[config.mk]
export PLATFORM = ihp-sg13g2
export DESIGN_NAME = fsk4_demodulator
export DESIGN_NICKNAME = d
export VERILOG_FILES = /design/src/rtl/fsk4_demodulator.sv
export SDC_FILE = /design/constraint.sdc
export NUM_CORES = 1
export LEC_CHECK = 0
export BUFFER_PORTS_ARGS = -buffer_cell sg13g2_buf_2
export CAP_MARGIN = 20
export CORE_MARGIN = 18
export CORE_UTILIZATION = 37
export CTS_BUF_LIST = sg13g2_buf_8
export DETAILED_ROUTE_END_ITERATION = 12
export PLACE_DENSITY_LB_ADDON = 0.12
export SLEW_MARGIN = 20
export SYNTH_ARGS = -nofsm -noshare
export SYNTH_HDL_FRONTEND = slang
export SYNTH_SLANG_ARGS = --single-unit
[constraint.sdc]
create_clock -name clk -period 2.1 [get_ports clk]
set_input_delay 0.63 -clock clk [delete_from_list [all_inputs] [get_ports clk]]
set_output_delay 0.63 -clock clk [all_outputs]
set_load 0.05 [all_outputs]
[src/rtl/fsk4_demodulator.sv]
// fsk4_demodulator: 4-FSK receiver. Hunts for a run of constant marker
// samples, then counts rising zero crossings in fixed-length windows and
// maps each count to a 2-bit symbol.
// Optional build macro FSK_DEMOD_ERRCNT_EN enables the ambiguous-symbol
// counter on err_count; without it err_count is constant zero.
module fsk4_demodulator #(
  parameter int          SYNC_MIN   = 8,
  parameter int          SYMBOL_LEN = 1000,
  parameter logic [17:0] MARKER     = 18'h0FFFF,
  parameter int          TH0        = 15,
  parameter int          TH1        = 25,
  parameter int          TH2        = 35,
  parameter int          GUARD      = 2
) (
  input  logic               clk,
  input  logic               reset_n,
  input  logic signed [17:0] sample_in,
  input  logic               sample_valid,
  output logic [1:0]         symbol_out,
  output logic               symbol_valid,
  output logic               locked,
  output logic [15:0]        err_count
);

  localparam int SCNT_W = $clog2(SYMBOL_LEN + 1);

  localparam logic [1:0] ST_HUNT = 2'd0;
  localparam logic [1:0] ST_SYNC = 2'd1;
  localparam logic [1:0] ST_DATA = 2'd2;

  // Saturating 8-bit increment shared by the marker run and crossing counters.
  function automatic logic [7:0] sat_inc8(input logic [7:0] v);
    return (v == 8'hFF) ? v : v + 8'd1;
  endfunction

  // Crossing count to symbol mapping.
  function automatic logic [1:0] decide(input logic [7:0] cnt);
    int c;
    c = int'(cnt);
    if (c < TH0)      return 2'd0;
    else if (c < TH1) return 2'd1;
    else if (c < TH2) return 2'd2;
    else              return 2'd3;
  endfunction

  logic [1:0]        r_state;
  logic [7:0]        r_run;
  logic [7:0]        r_xcnt;
  logic [SCNT_W-1:0] r_scnt;
  logic              r_prev_sign;
  logic [1:0]        r_symbol;
  logic              r_symbol_valid;
  logic              r_locked;

  logic              w_marker;
  logic              w_sign;
  logic              w_cross;
  logic [7:0]        w_xcnt_next;
  logic              w_last;
  logic [1:0]        w_sym;

  // Per-sample decode: marker test, rising crossing, count including this sample.
  always_comb begin
    w_marker    = ($unsigned(sample_in) == MARKER);
    w_sign      = sample_in[17];
    w_cross     = r_prev_sign & ~w_sign;
    w_xcnt_next = w_cross ? sat_inc8(r_xcnt) : r_xcnt;
    w_last      = (r_scnt == SCNT_W'(SYMBOL_LEN - 1));
    w_sym       = decide(w_xcnt_next);
  end

  // Sync/data state machine, window counters and registered symbol outputs.
  always_ff @(posedge clk or negedge reset_n) begin
    if (!reset_n) begin
      r_state        <= ST_HUNT;
      r_run          <= '0;
      r_xcnt         <= '0;
      r_scnt         <= '0;
      r_prev_sign    <= 1'b0;
      r_symbol       <= '0;
      r_symbol_valid <= 1'b0;
      r_locked       <= 1'b0;
    end else begin
      r_symbol_valid <= 1'b0;
      if (sample_valid) begin
        case (r_state)
          ST_HUNT: begin
            if (w_marker) begin
              r_state <= ST_SYNC;
              r_run   <= 8'd1;
            end
          end
          ST_SYNC: begin
            if (w_marker) begin
              r_run <= sat_inc8(r_run);
            end else if (r_run >= 8'(SYNC_MIN)) begin
              // First non-marker is already sample 1 of the first window.
              r_state     <= ST_DATA;
              r_locked    <= 1'b1;
              r_prev_sign <= w_sign;
              r_xcnt      <= '0;
              r_scnt      <= SCNT_W'(1);
            end else begin
              r_state <= ST_HUNT;
              r_run   <= '0;
            end
          end
          ST_DATA: begin
            if (w_marker) begin
              // Resync wins over any partial or completing window.
              r_state  <= ST_SYNC;
              r_run    <= 8'd1;
              r_locked <= 1'b0;
            end else begin
              r_prev_sign <= w_sign;
              if (w_last) begin
                r_xcnt         <= '0;
                r_scnt         <= '0;
                r_symbol       <= w_sym;
                r_symbol_valid <= 1'b1;
              end else begin
                r_xcnt <= w_xcnt_next;
                r_scnt <= r_scnt + SCNT_W'(1);
              end
            end
          end
          default: begin
            r_state  <= ST_HUNT;
            r_locked <= 1'b0;
          end
        endcase
      end
    end
  end

  assign symbol_out   = r_symbol;
  assign symbol_valid = r_symbol_valid;
  assign locked       = r_locked;

`ifdef FSK_DEMOD_ERRCNT_EN
  // True when the count lies within GUARD of any decision threshold.
  function automatic logic is_ambiguous(input logic [7:0] cnt);
    int c;
    c = int'(cnt);
    return ((c >= TH0 - GUARD) && (c <= TH0 + GUARD)) ||
           ((c >= TH1 - GUARD) && (c <= TH1 + GUARD)) ||
           ((c >= TH2 - GUARD) && (c <= TH2 + GUARD));
  endfunction

  logic        w_decide;
  logic [15:0] r_err_count;

  assign w_decide = sample_valid && (r_state == ST_DATA) && !w_marker && w_last;

  // Saturating count of decisions that landed near a threshold.
  always_ff @(posedge clk or negedge reset_n) begin
    if (!reset_n) begin
      r_err_count <= '0;
    end else if (w_decide && is_ambiguous(w_xcnt_next) && (r_err_count != 16'hFFFF)) begin
      r_err_count <= r_err_count + 16'd1;
    end
  end

  assign err_count = r_err_count;
`else
  // Counter absent: GUARD is referenced only so both builds keep one
  // parameter list; the result is always zero.
  assign err_count = 16'(GUARD) & 16'h0000;
`endif

endmodule

[ihp-sg13g2_excerpts/config.mk]
# Some lines of ihp-sg13g2/config.mk
# The design's config.mk overrides what is set with ?=.
export DONT_USE_CELLS += \
sg13g2_lgcp_1 \
sg13g2_sighold \
sg13g2_slgcp_1 \
sg13g2_dfrbp_2
export MIN_ROUTING_LAYER    ?= Metal2
export MAX_ROUTING_LAYER    ?= Metal5
[ihp-sg13g2_excerpts/tech.lef]
# Some lines of ihp-sg13g2/lef/sg13g2_tech.lef
LAYER Metal1
  TYPE ROUTING ;
  DIRECTION HORIZONTAL ;
  PITCH 0.42 ;
  WIDTH 0.16 ;
END Metal1
LAYER Metal2
  TYPE ROUTING ;
  DIRECTION VERTICAL ;
  PITCH 0.48 ;
  WIDTH 0.20 ;
END Metal2
LAYER Metal3
  TYPE ROUTING ;
  DIRECTION HORIZONTAL ;
  PITCH 0.42 ;
  WIDTH 0.20 ;
END Metal3
LAYER Metal4
  TYPE ROUTING ;
  DIRECTION VERTICAL ;
  PITCH 0.48 ;
  WIDTH 0.20 ;
END Metal4
LAYER Metal5
  TYPE ROUTING ;
  DIRECTION HORIZONTAL ;
  PITCH 0.42 ;
  WIDTH 0.20 ;
END Metal5
# Some lines of ihp-sg13g2/lef/sg13g2_stdcell.lef
SITE CoreSite
  CLASS CORE ;
  SIZE 0.48 BY 3.78 ;
END CoreSite
[ihp-sg13g2_excerpts/setRC.tcl]
# Some lines of ihp-sg13g2/setRC.tcl
# kohm/um and pF/um, for estimates until the routed wires are extracted.
set_layer_rc -layer Metal2 -resistance 2.53519E-03 -capacitance 1.69121E-04
set_layer_rc -layer Metal3 -resistance 1.54329E-03 -capacitance 1.82832E-04
set_layer_rc -layer Metal4 -resistance 6.31424E-04 -capacitance 1.66454E-04
set_layer_rc -layer Metal5 -resistance 6.84051E-04 -capacitance 8.57431E-05
set_wire_rc -signal -resistance 2.07259E-03 -capacitance 1.73072E-04
set_wire_rc -clock -resistance 2.48603E-03 -capacitance 1.44812E-04
[ihp-sg13g2_excerpts/cells.lib]
/* An excerpt, not the whole library; the values are those that the flow read. Cells: for some kinds
   of gate, the type with the most instances after synthesis (run 1). Some cells of the worst setup
   path after layout (run 1) are included. Some of that path's arcs have their delay table, with
   only the index points near the path's slews and loads. Where several tables fit an arc's edges,
   the slowest sets its delay; tables that set no delay on this path are left out. The other tables
   are samples, cut to their first index points. Other cells, attributes and tables are omitted. */
/* ihp-sg13g2/lib/sg13g2_stdcell_typ_1p20V_25C.lib */
library (sg13g2_stdcell_typ_1p20V_25C) {
  delay_model : table_lookup;
  capacitive_load_unit (1,pf);
  leakage_power_unit : "1pW";
  time_unit : "1ns";
  voltage_unit : "1V";
  nom_temperature : 25;
  nom_voltage : 1.2;
  operating_conditions (sg13g2_stdcell_typ_1p20V_25C) {
    process : 1;
    temperature : 25;
    voltage : 1.2;
  }
  power_lut_template (POWER_7x7ds1) {
    variable_1 : input_transition_time;
    variable_2 : total_output_net_capacitance;
  }
  lu_table_template (TIMING_DELAY_7x7ds1) {
    variable_1 : input_net_transition;
    variable_2 : total_output_net_capacitance;
  }
  power_lut_template (passive_POWER_7x1ds1) {
    variable_1 : input_transition_time;
  }
  cell (sg13g2_a21oi_1) {
    area : 9.072;
    cell_leakage_power : 114.477;
    pin (Y) {
      direction : "output";
      function : "!((A1*A2)+B1)";
      max_capacitance : 0.3;
    }
    pin (A1) {
      direction : "input";
      capacitance : 0.00301392;
    }
    pin (A2) {
      direction : "input";
      capacitance : 0.00304949;
    }
    pin (B1) {
      direction : "input";
      capacitance : 0.00287829;
    }
  }
  cell (sg13g2_a22oi_1) {
    area : 10.8486;
    pin (Y) {
      direction : "output";
      function : "!((A1*A2)+(B1*B2))";
      max_capacitance : 0.3;
      timing () {
        related_pin : "A2";
        timing_sense : negative_unate;
        timing_type : combinational;
        when : "(A1 * B1)";
        cell_fall (TIMING_DELAY_7x7ds1) {
          index_1 ("0.174, 0.3294");
          index_2 ("0.001, 0.0234");
          values ( \
            "0.0991092, 0.213344", \
            "0.128457, 0.267354" \
          );
        }
      }
    }
    pin (A1) {
      direction : "input";
      capacitance : 0.00310361;
    }
    pin (A2) {
      direction : "input";
      capacitance : 0.00309569;
    }
    pin (B1) {
      direction : "input";
      capacitance : 0.00303787;
    }
    pin (B2) {
      direction : "input";
      capacitance : 0.00301539;
    }
  }
  cell (sg13g2_buf_1) {
    area : 7.2576;
    cell_leakage_power : 110.317;
    pin (X) {
      direction : "output";
      function : "A";
      max_capacitance : 0.3;
    }
    pin (A) {
      direction : "input";
      capacitance : 0.00226339;
    }
  }
  cell (sg13g2_buf_2) {
    area : 9.072;
    pin (X) {
      direction : "output";
      function : "A";
      max_capacitance : 0.6;
      timing () {
        related_pin : "A";
        timing_sense : positive_unate;
        timing_type : combinational;
        cell_rise (TIMING_DELAY_7x7ds1) {
          index_1 ("0.0186, 0.0966");
          index_2 ("0.001, 0.0468");
          values ( \
            "0.0560683, 0.126202", \
            "0.0935084, 0.164723" \
          );
        }
      }
    }
    pin (A) {
      direction : "input";
      capacitance : 0.00261926;
    }
  }
  cell (sg13g2_dfrbpq_1) {
    area : 48.9888;
    cell_leakage_power : 510.516;
    pin (Q) {
      direction : "output";
      function : "IQ";
      max_capacitance : 0.3;
    }
    pin (CLK) {
      direction : "input";
      capacitance : 0.00276968;
      internal_power () {
        rise_power (passive_POWER_7x1ds1) {
          index_1 ("0.0186, 0.0966");
          values ( \
            "0.0110468, 0.0106605" \
          );
        }
      }
    }
    pin (D) {
      direction : "input";
      capacitance : 0.00141962;
    }
    pin (RESET_B) {
      direction : "input";
      capacitance : 0.00508666;
    }
    ff (IQ,IQN) {
      clear : "RESET_B'";
      clocked_on : "CLK";
      next_state : "D";
    }
  }
  cell (sg13g2_nand2_1) {
    area : 7.2576;
    cell_leakage_power : 81.2456;
    pin (Y) {
      direction : "output";
      function : "!(A*B)";
      max_capacitance : 0.3;
    }
    pin (A) {
      direction : "input";
      capacitance : 0.00288593;
    }
    pin (B) {
      direction : "input";
      capacitance : 0.00297812;
    }
  }
  cell (sg13g2_nand4_1) {
    area : 10.8864;
    pin (Y) {
      direction : "output";
      function : "!(A*B*C*D)";
      max_capacitance : 0.3;
      timing () {
        related_pin : "D";
        timing_sense : negative_unate;
        timing_type : combinational;
        cell_fall (TIMING_DELAY_7x7ds1) {
          index_1 ("0.0186, 0.0966");
          index_2 ("0.001, 0.0234");
          values ( \
            "0.0829563, 0.26089", \
            "0.108794, 0.289985" \
          );
        }
      }
    }
    pin (A) {
      direction : "input";
      capacitance : 0.00287103;
    }
    pin (B) {
      direction : "input";
      capacitance : 0.00301034;
    }
    pin (C) {
      direction : "input";
      capacitance : 0.00302907;
    }
    pin (D) {
      direction : "input";
      capacitance : 0.00299934;
    }
  }
  cell (sg13g2_nor4_2) {
    area : 21.7728;
    pin (Y) {
      direction : "output";
      function : "!(A+B+C+D)";
      max_capacitance : 0.6;
      timing () {
        related_pin : "B";
        timing_sense : negative_unate;
        timing_type : combinational;
        cell_rise (TIMING_DELAY_7x7ds1) {
          index_1 ("0.0966, 0.174");
          index_2 ("0.001, 0.0468, 0.078");
          values ( \
            "0.131772, 0.407908, 0.592791", \
            "0.148284, 0.429142, 0.614416" \
          );
        }
      }
    }
    pin (A) {
      direction : "input";
      capacitance : 0.00575888;
    }
    pin (B) {
      direction : "input";
      capacitance : 0.00571716;
    }
    pin (C) {
      direction : "input";
      capacitance : 0.00567206;
    }
    pin (D) {
      direction : "input";
      capacitance : 0.00553397;
    }
  }
  cell (sg13g2_o21ai_1) {
    area : 9.072;
    cell_leakage_power : 126.64;
    pin (Y) {
      direction : "output";
      function : "!((A1+A2)*B1)";
      max_capacitance : 0.3;
      internal_power () {
        related_pin : "B1";
        rise_power (POWER_7x7ds1) {
          index_1 ("0.0186, 0.0966, 0.174");
          index_2 ("0.001, 0.0234, 0.039");
          values ( \
            "0.00172614, 0.00224959, 0.00224182", \
            "0.00156982, 0.00200902, 0.00204874", \
            "0.00172095, 0.00186158, 0.00200056" \
          );
        }
      }
    }
    pin (A1) {
      direction : "input";
      capacitance : 0.00337155;
    }
    pin (A2) {
      direction : "input";
      capacitance : 0.0033406;
    }
    pin (B1) {
      direction : "input";
      capacitance : 0.00320963;
    }
  }
}
# Cells and area after synthesis (run 1), for the excerpt's cell types
[synth_cell_usage]
columns = ["lib_cell", "n", "area_um2"]
rows = [
  ["dfrbpq_1", 33, 1616.6],
  ["nand2_1", 30, 217.7],
  ["o21ai_1", 28, 254.0],
  ["a21oi_1", 20, 181.4],
  ["buf_1", 20, 145.2],
  ["nand4_1", 10, 108.9],
  ["a22oi_1", 10, 108.5],
  ["nor4_2", 1, 21.8],
  ["buf_2", 1, 9.1],
  ["types not in the excerpt (24)", 110, 1110.4],
  ["all cells", 263, 3773.6],
]

# Cell delays on the worst setup path of the routed design (run 1)
# Loads are pin plus wire capacitance. Wire resistance can move a delay away from a plain table lookup.
[layout_launch]
kind = "input-to-reg"
input_arrival_ns = 0.6300
[layout_path_arcs]
columns = ["lib_cell", "pins", "edges", "wire_delay_in_ns", "input_transition_ns", "output_load_pF", "arc_delay_ns", "out_arrival_ns"]
rows = [
  ["buf_2", "A to X", "rise to rise", 0.0000, 0.0001, 0.0076, 0.0572, 0.6873],
  ["nand4_1", "D to Y", "rise to fall", 0.0000, 0.0262, 0.0119, 0.1720, 0.8593],
  ["nor4_2", "B to Y", "fall to rise", 0.0001, 0.1595, 0.0144, 0.2273, 1.0867],
  ["a22oi_1", "A2 to Y", "rise to fall", 0.0002, 0.1845, 0.0127, 0.1617, 1.2486],
  ["or3_1", "B to X", "fall to fall", 0.0001, 0.1112, 0.0090, 0.1872, 1.4359],
  ["a21o_1", "A1 to X", "fall to fall", 0.0000, 0.0511, 0.0323, 0.1885, 1.6245],
  ["mux2_1", "S to X", "fall to rise", 0.0004, 0.1113, 0.0019, 0.1556, 1.7805],
]
[layout_capture]
arrival_ns = 1.7805
t_required_ns = 2.1540
path_slack_ns = 0.3735

==> results.json, run 1 <==
{
  "cts_hold_buf": 0,
  "cts-root-buf": "buf_8",
  "vias_per_cell": 6.039,
  "clkTransAtPathRegs_ps": 30,
  "insertion_delay_ps": 170,
  "ant_nets": 0,
  "max_stage_delay_ps": 230,
  "tapcell.inserted": 0,
  "syn_avg_cell_area_sq_um": 14.35,
  "finalSetupViolations": 0,
  "wirelength_mm": 6.968,
  "cp_max_fo": 7,
  "antenna_found_initial": 0,
  "yosysUniqueCellTypes": 33,
  "wire_per_inst_microns": 22.70,
  "drive_gt1_share_pct": 13.36,
  "p_comb_share_pct": 8.1,
  "hold_path_class": "flip-flop to flip-flop",
  "cts_buffers": 9,
  "core_area_sq_um": 9859,
  "slew_headroom_pct": 87.37,
  "finClkSkew_ps": 6.026,
  "path_cells": "buf_2 > nand4_1 > nor4_2 > a22oi_1 > or3_1 > a21o_1 > mux2_1",
  "first_iter_violations": 99,
  "synth-seq-cells": 33,
  "drv_fanout": 0,
  "p_leak_nw": 365.4,
  "fin_crit_ps": 1726,
  "num_rows": 26,
  "seq_area_sq_um": 1617,
  "die_h_microns": 137.0,
  "cts_setup_buffers": 0,
  "path_class": "primary input to flip-flop",
  "place_area_sq_um": 3992,
  "worstMarginPinSlew_ps": 316.7,
  "switching_power_w": 0.0003051,
  "synthTopCellsByCount": "dfrbpq_1, nand2_1, o21ai_1, a21oi_1, buf_1",
  "place_hpwl_mm": 5.359,
  "multi_input_area_sq_um": 1867,
  "synth_warnings": 1,
  "rsz0062_at_grt": "no",
  "clkPwrFrac_pct": 33.3,
  "period_share_pct": 82.21,
  "synth_top_flop_cell": "dfrbpq_1",
  "grt_first_pass_wirelength_mm": 11.45,
  "remaining_drc_errors": 0,
  "cts_tree": "built",
  "start_kind": "primary input",
  "place_congestion": 0.5122,
  "synth_top_area_cell": "dfrbpq_1",
  "synth_most_common_cell": "dfrbpq_1",
  "synthTopCellsByArea": "dfrbpq_1, o21ai_1, nand2_1",
  "final_cell_area_sq_um": 4242,
  "detailroute.via_count": 1854,
  "cp.required_ps": 2150,
  "maxCapViolations": 0,
  "stdcell_count": 307,
  "place_inst": 291,
  "intPower_w": 0.001249,
  "die_x_microns": 137.0,
  "fillers": 627,
  "syn_inst": 263,
  "crit_arrival_ps": 1780,
  "syn_area_sq_um": 3774,
  "clockBufferDepth": 2,
  "critPathBufInv": 1,
  "cellPowerDensity_nw_per_um2": 366.5,
  "initial_core_util_pct": 38.28,
  "finalNetCount": 323,
  "fmax_mhz": 579.2,
  "first_global_vias": 1900,
  "num_antenna_cells": 0,
  "portBuffers": 24,
  "grt-ovfl-total": 0,
  "clock-sinks": 33,
  "drtPass1Iterations": 4,
  "end_kind": "flip-flop",
  "areaGrowthSynthToFinish_pct": 12.40,
  "slowest_stage": "nor4_2",
  "status": "complete, no violations",
  "cts_htree_levels": 3,
  "pwr-share-seq_pct": 58.5,
  "pin_count": 41,
  "die_area_sq_um": 18770,
  "cts_resized": 0,
  "fin_tns_setup_ps": 0,
  "grt_max_degree": 9,
  "synth_top_area_share_pct": 42.84,
  "vdd_drop_max_v": 0.002395,
  "finalHoldViolCount": 0,
  "p_sw_share_pct": 19.63,
  "crit_family": "simple AND/OR/NAND/NOR gates",
  "drv_slew": 0,
  "grt_use_total_pct": 5.374,
  "synth.yosys.seq_area_share_pct": 42.84,
  "hold_ws_ps": 295.9
}
area by class of cell:
| type | instances | share of cell area, % |
|---|---|---|
| clock buffers | 9 | 5.004 |
| repair buffers | 37 | 7.442 |
| flip-flops and latches | 33 | 38.11 |
| clock inverters | 7 | 0.8982 |
| inverters | 14 | 1.796 |
| tie cells | 16 | 2.737 |
| multi-input cells | 191 | 44.01 |
flip-flops by register name, summed over array words and instances (netlist names):
register	count
r_state	2
r_run	8
symbol_out	2
locked	1
r_xcnt	8
r_prev_sign	1
symbol_valid	1
r_scnt	10
placed cells by master, fill, tap and decap left out, drive strengths merged:
master / Yosys / layout
buf: 24 / 46
dfrbpq: 33 / 33
nand2: 30 / 30
o21ai: 28 / 28
inv: 14 / 21
a21oi: 20 / 20
nand3: 16 / 16
tielo: 1 / 16
nor2: 15 / 15
nand4: 10 / 10
a22oi: 10 / 10
a21o: 7 / 7
nor3: 6 / 6
nand2b: 6 / 6
and2: 6 / 6
and4: 6 / 6
nor2b: 5 / 5
or2: 5 / 5
mux2: 4 / 4
nor4: 4 / 4
or4: 3 / 3
nand3b: 3 / 3
or3: 3 / 3
and3: 2 / 2
a221oi: 1 / 1
xnor2: 1 / 1
worst reg2reg max path, delay by kind of cell, from the launching register on:
kind,cells,stage delay [ps]
buffers and inverters,2,320
AO/OA/AOI/OAI,2,430
flip-flops,1,230
AND/OR/NAND/NOR,3,470
kinds of logic (layout without fill, tap and decap cells):
kind of cell           count (synthesis)  after routing  share of synthesized area [%]
AND/OR/NAND/NOR                      120            120                          30.00
AO/OA/AOI/OAI                         66             66                          17.16
buffers and inverters                 38             67                          7.501
flip-flops                            33             33                          42.84
multiplexers                           4              4                          1.923
other                                  1             16                         0.1923
XOR/XNOR                               1              1                         0.3847
per-stage QoR:
stage               utilization [%]  setup WS [ps]  power (W)
floorplan                         -          404.8   0.001008
global placement              40.49          231.0   0.001044
detailed placement            40.49          201.7   0.001044
CTS                           43.03          383.1   0.001564
global route                  43.03          296.9   0.001610
finish                        43.03          373.5   0.001555
power by group through the flow:
stage / sequential (W) / clock [W] / combinational [W]
2_1_floorplan: 0.000910 / 0 / 0.0000979
3_3_place_gp: 0.000918 / 0 / 0.000127
3_5_place_dp: 0.000917 / 0 / 0.000126
4_1_cts: 0.000910 / 0.000528 / 0.000126
5_1_grt: 0.000914 / 0.000554 / 0.000142
6_report: 0.000910 / 0.000518 / 0.000127
final timing paths:
path	start	to	slack [ps]	cells past startpoint
worst min register to register	r_scnt[8]	r_scnt[8]	300	1
worst max-delay path	sample_in[10]	r_run[0]	370	7
worst max register to register	r_state[0]	r_scnt[2]	540	7
min in group asynchronous	reset_n	r_run[1]	700	1
max in group asynchronous	reset_n	r_xcnt[3]	950	3
worst min-delay path	r_scnt[8]	r_scnt[8]	300	1
metal layers:
metal / up-vias / GRT usage (%) / wire (microns)
Metal5: - / 0 / 0
Metal4: 0 / 0 / 99
Metal3: 26 / 8.533 / 2990
Metal2: 817 / 13.59 / 3877
Metal1: 1011 / - / -
Note: power is estimated with default switching activity, not from simulation.
==> run 2: changes to the inputs <==
==> constraint.sdc (replaced) <==
create_clock -name clk -period 1.7 [get_ports clk]
set_input_delay 0.51 -clock clk [delete_from_list [all_inputs] [get_ports clk]]
set_output_delay 0.51 -clock clk [all_outputs]
set_load 0.05 [all_outputs]
==> results.json, run 2 (synthesis results as in run 1) <==
{
  "insertion_delay_ps": 170,
  "ant_nets": 0,
  "cts_buffers": 9,
  "cts_hold_buf": 0,
  "clockBufferDepth": 2,
  "p_comb_share_pct": 8.4,
  "final_common_cell": "dfrbpq_1",
  "start_kind": "primary input",
  "r2r_end": "r_run[0]",
  "clock-sinks": 33,
  "grt-ovfl-total": 0,
  "worstMarginPinSlew_ps": 257.7,
  "first_iter_violations": 138,
  "slew_headroom_pct": 89.72,
  "end_kind": "flip-flop",
  "r2r_start": "r_run[3]",
  "max_stage_delay_ps": 190,
  "tapcell.inserted": 0,
  "die_h_microns": 137.0,
  "cp_max_fo": 7,
  "first_global_vias": 1984,
  "slowest_stage": "nor4_2",
  "min_from": "r_scnt[8]",
  "crit_family": "simple AND/OR/NAND/NOR gates",
  "initial_core_util_pct": 38.28,
  "finalWorstSetupSlack_ps": 190.8,
  "drv_slew": 0,
  "largest_reg_flops": 10,
  "metal3_wirelength_mm": 2.954,
  "die_x_microns": 137.0,
  "cellPowerDensity_nw_per_um2": 446.0,
  "rsz0062_at_grt": "no",
  "wl_metal4_microns": 49,
  "portBuffers": 24,
  "reg2regPathDepth": 6,
  "num_antenna_cells": 0,
  "drtPass1Iterations": 4,
  "cts_tree": "built",
  "pwr-share-seq_pct": 58.7,
  "core_area_sq_um": 9859,
  "areaGrowthSynthToFinish_pct": 13.94,
  "path_cells": "buf_2 > nand4_1 > nor4_2 > a22oi_1 > or3_1 > a21o_1 > mux2_1",
  "place_hpwl_mm": 5.433,
  "final_cell_mix": "dfrbpq_1, nand2_1, o21ai_1",
  "finalNetCount": 331,
  "finClkSkew_ps": 5.126,
  "detailroute.via_count": 1895,
  "grt_max_degree": 9,
  "num_rows": 26,
  "grt_first_pass_wirelength_mm": 11.56,
  "wire_per_inst_microns": 22.31,
  "wirelength_mm": 7.029,
  "critPathBufInv": 1,
  "r2r_slack_ps": 270,
  "finalHoldViolCount": 0,
  "path_class": "primary input to flip-flop",
  "hold_depth": 1,
  "vias_per_cell": 6.016,
  "worstHoldEndpoint": "r_scnt[8]",
  "hold_path_class": "flip-flop to flip-flop",
  "antenna_found_initial": 0,
  "clkTransAtPathRegs_ps": 30,
  "clkPwrFrac_pct": 33.0,
  "drt-metal2-wl_mm": 4.025,
  "die_area_sq_um": 18770,
  "fin_crit_ps": 1509,
  "cts_htree_levels": 3,
  "period_share_pct": 88.78,
  "regMostFlops": "r_scnt",
  "pre_cts_slack_ps": -0.2361,
  "p_sw_share_pct": 19.41,
  "intPower_w": 0.001545,
  "drv_fanout": 0,
  "place_area_sq_um": 4050,
  "final_cell_area_sq_um": 4300,
  "vdd_drop_max_v": 0.004005,
  "p_leak_nw": 358.8,
  "drive_gt1_share_pct": 13.02,
  "cts_resized": 0,
  "fillers": 637,
  "fmax_mhz": 662.6,
  "fin_tns_setup_ps": 0,
  "remaining_drc_errors": 0,
  "cts-root-buf": "buf_8",
  "switching_power_w": 0.0003723,
  "place_congestion": 0.5036,
  "top_regs": "r_scnt: 10 flops, r_run: 8 flops, r_xcnt: 8 flops",
  "hold_ws_ps": 296.6,
  "cp.required_ps": 1750,
  "pin_count": 41,
  "finalSetupViolations": 0,
  "crit_arrival_ps": 1560,
  "status": "complete, no violations",
  "cts_setup_buffers": 0,
  "grt_use_total_pct": 5.342,
  "maxCapViolations": 0
}
[run 2: changes by cell type in the layout (fill, tap and decap cells not counted), sizes merged]
cell | before | now
buf | 46 | 54
[run 2: power by group through the flow]
stage | Clock [W] | Combinational [W] | Sequential [W]
6_report | 0.000632 | 0.000160 | 0.00113
5_1_grt | 0.000689 | 0.000178 | 0.00113
4_1_cts | 0.000649 | 0.000159 | 0.00112
3_3_place_gp | 0 | 0.000158 | 0.00113
3_5_place_dp | 0 | 0.000158 | 0.00113
2_1_floorplan | 0 | 0.000121 | 0.00112
[run 2: worst max-delay path by stage]
stage,start,to,slack [ps],cells after the start
2_1_floorplan,sample_in[9],r_run[0],120,7
6_report,sample_in[10],r_run[0],190,7
3_3_place_gp,sample_in[10],r_scnt[3],20,9
3_5_place_dp,sample_in[10],r_run[0],-0.2,7
4_1_cts,sample_in[10],r_run[0],180,7
5_1_grt,sample_in[9],r_run[0],90,7
[run 2: worst reg2reg max path: stages, from the launching register on]
cell	delay, ps
dfrbpq_1	240
and4_1	220
and4_2	210
and4_2	180
or3_1	80
a21o_1	190
mux2_1	190
[run 2: routing by layer]
| layer | track usage (%) | share of wire, % | vias up |
|---|---|---|---|
| Metal2 | 14.05 | 57 | 852 |
| Metal3 | 8.072 | 42 | 13 |
| Metal5 | 0 | 0 | - |
| Metal4 | 0 | 0.70 | 0 |
| Metal1 | - | - | 1030 |
[run 2: layout make-up]
cell class / count / area, sq um / area share [%]
inverters: 14 / 76.20 / 1.772
repair buffers: 45 / 373.8 / 8.692
clock buffers: 9 / 212.3 / 4.937
clock inverters: 7 / 38.10 / 0.8861
multi-input cells: 191 / 1867 / 43.42
tie cells: 16 / 116.1 / 2.700
flip-flops and latches: 33 / 1617 / 37.59
[run 2: stage by stage]
step	utilization (%)	power, W	cells
final	43.61	0.001918	315
after global placement	41.07	0.001291	299
after detailed placement	41.07	0.001292	299
after global routing	43.61	0.001996	315
after floorplan	-	0.001245	278
after CTS	43.61	0.001933	315
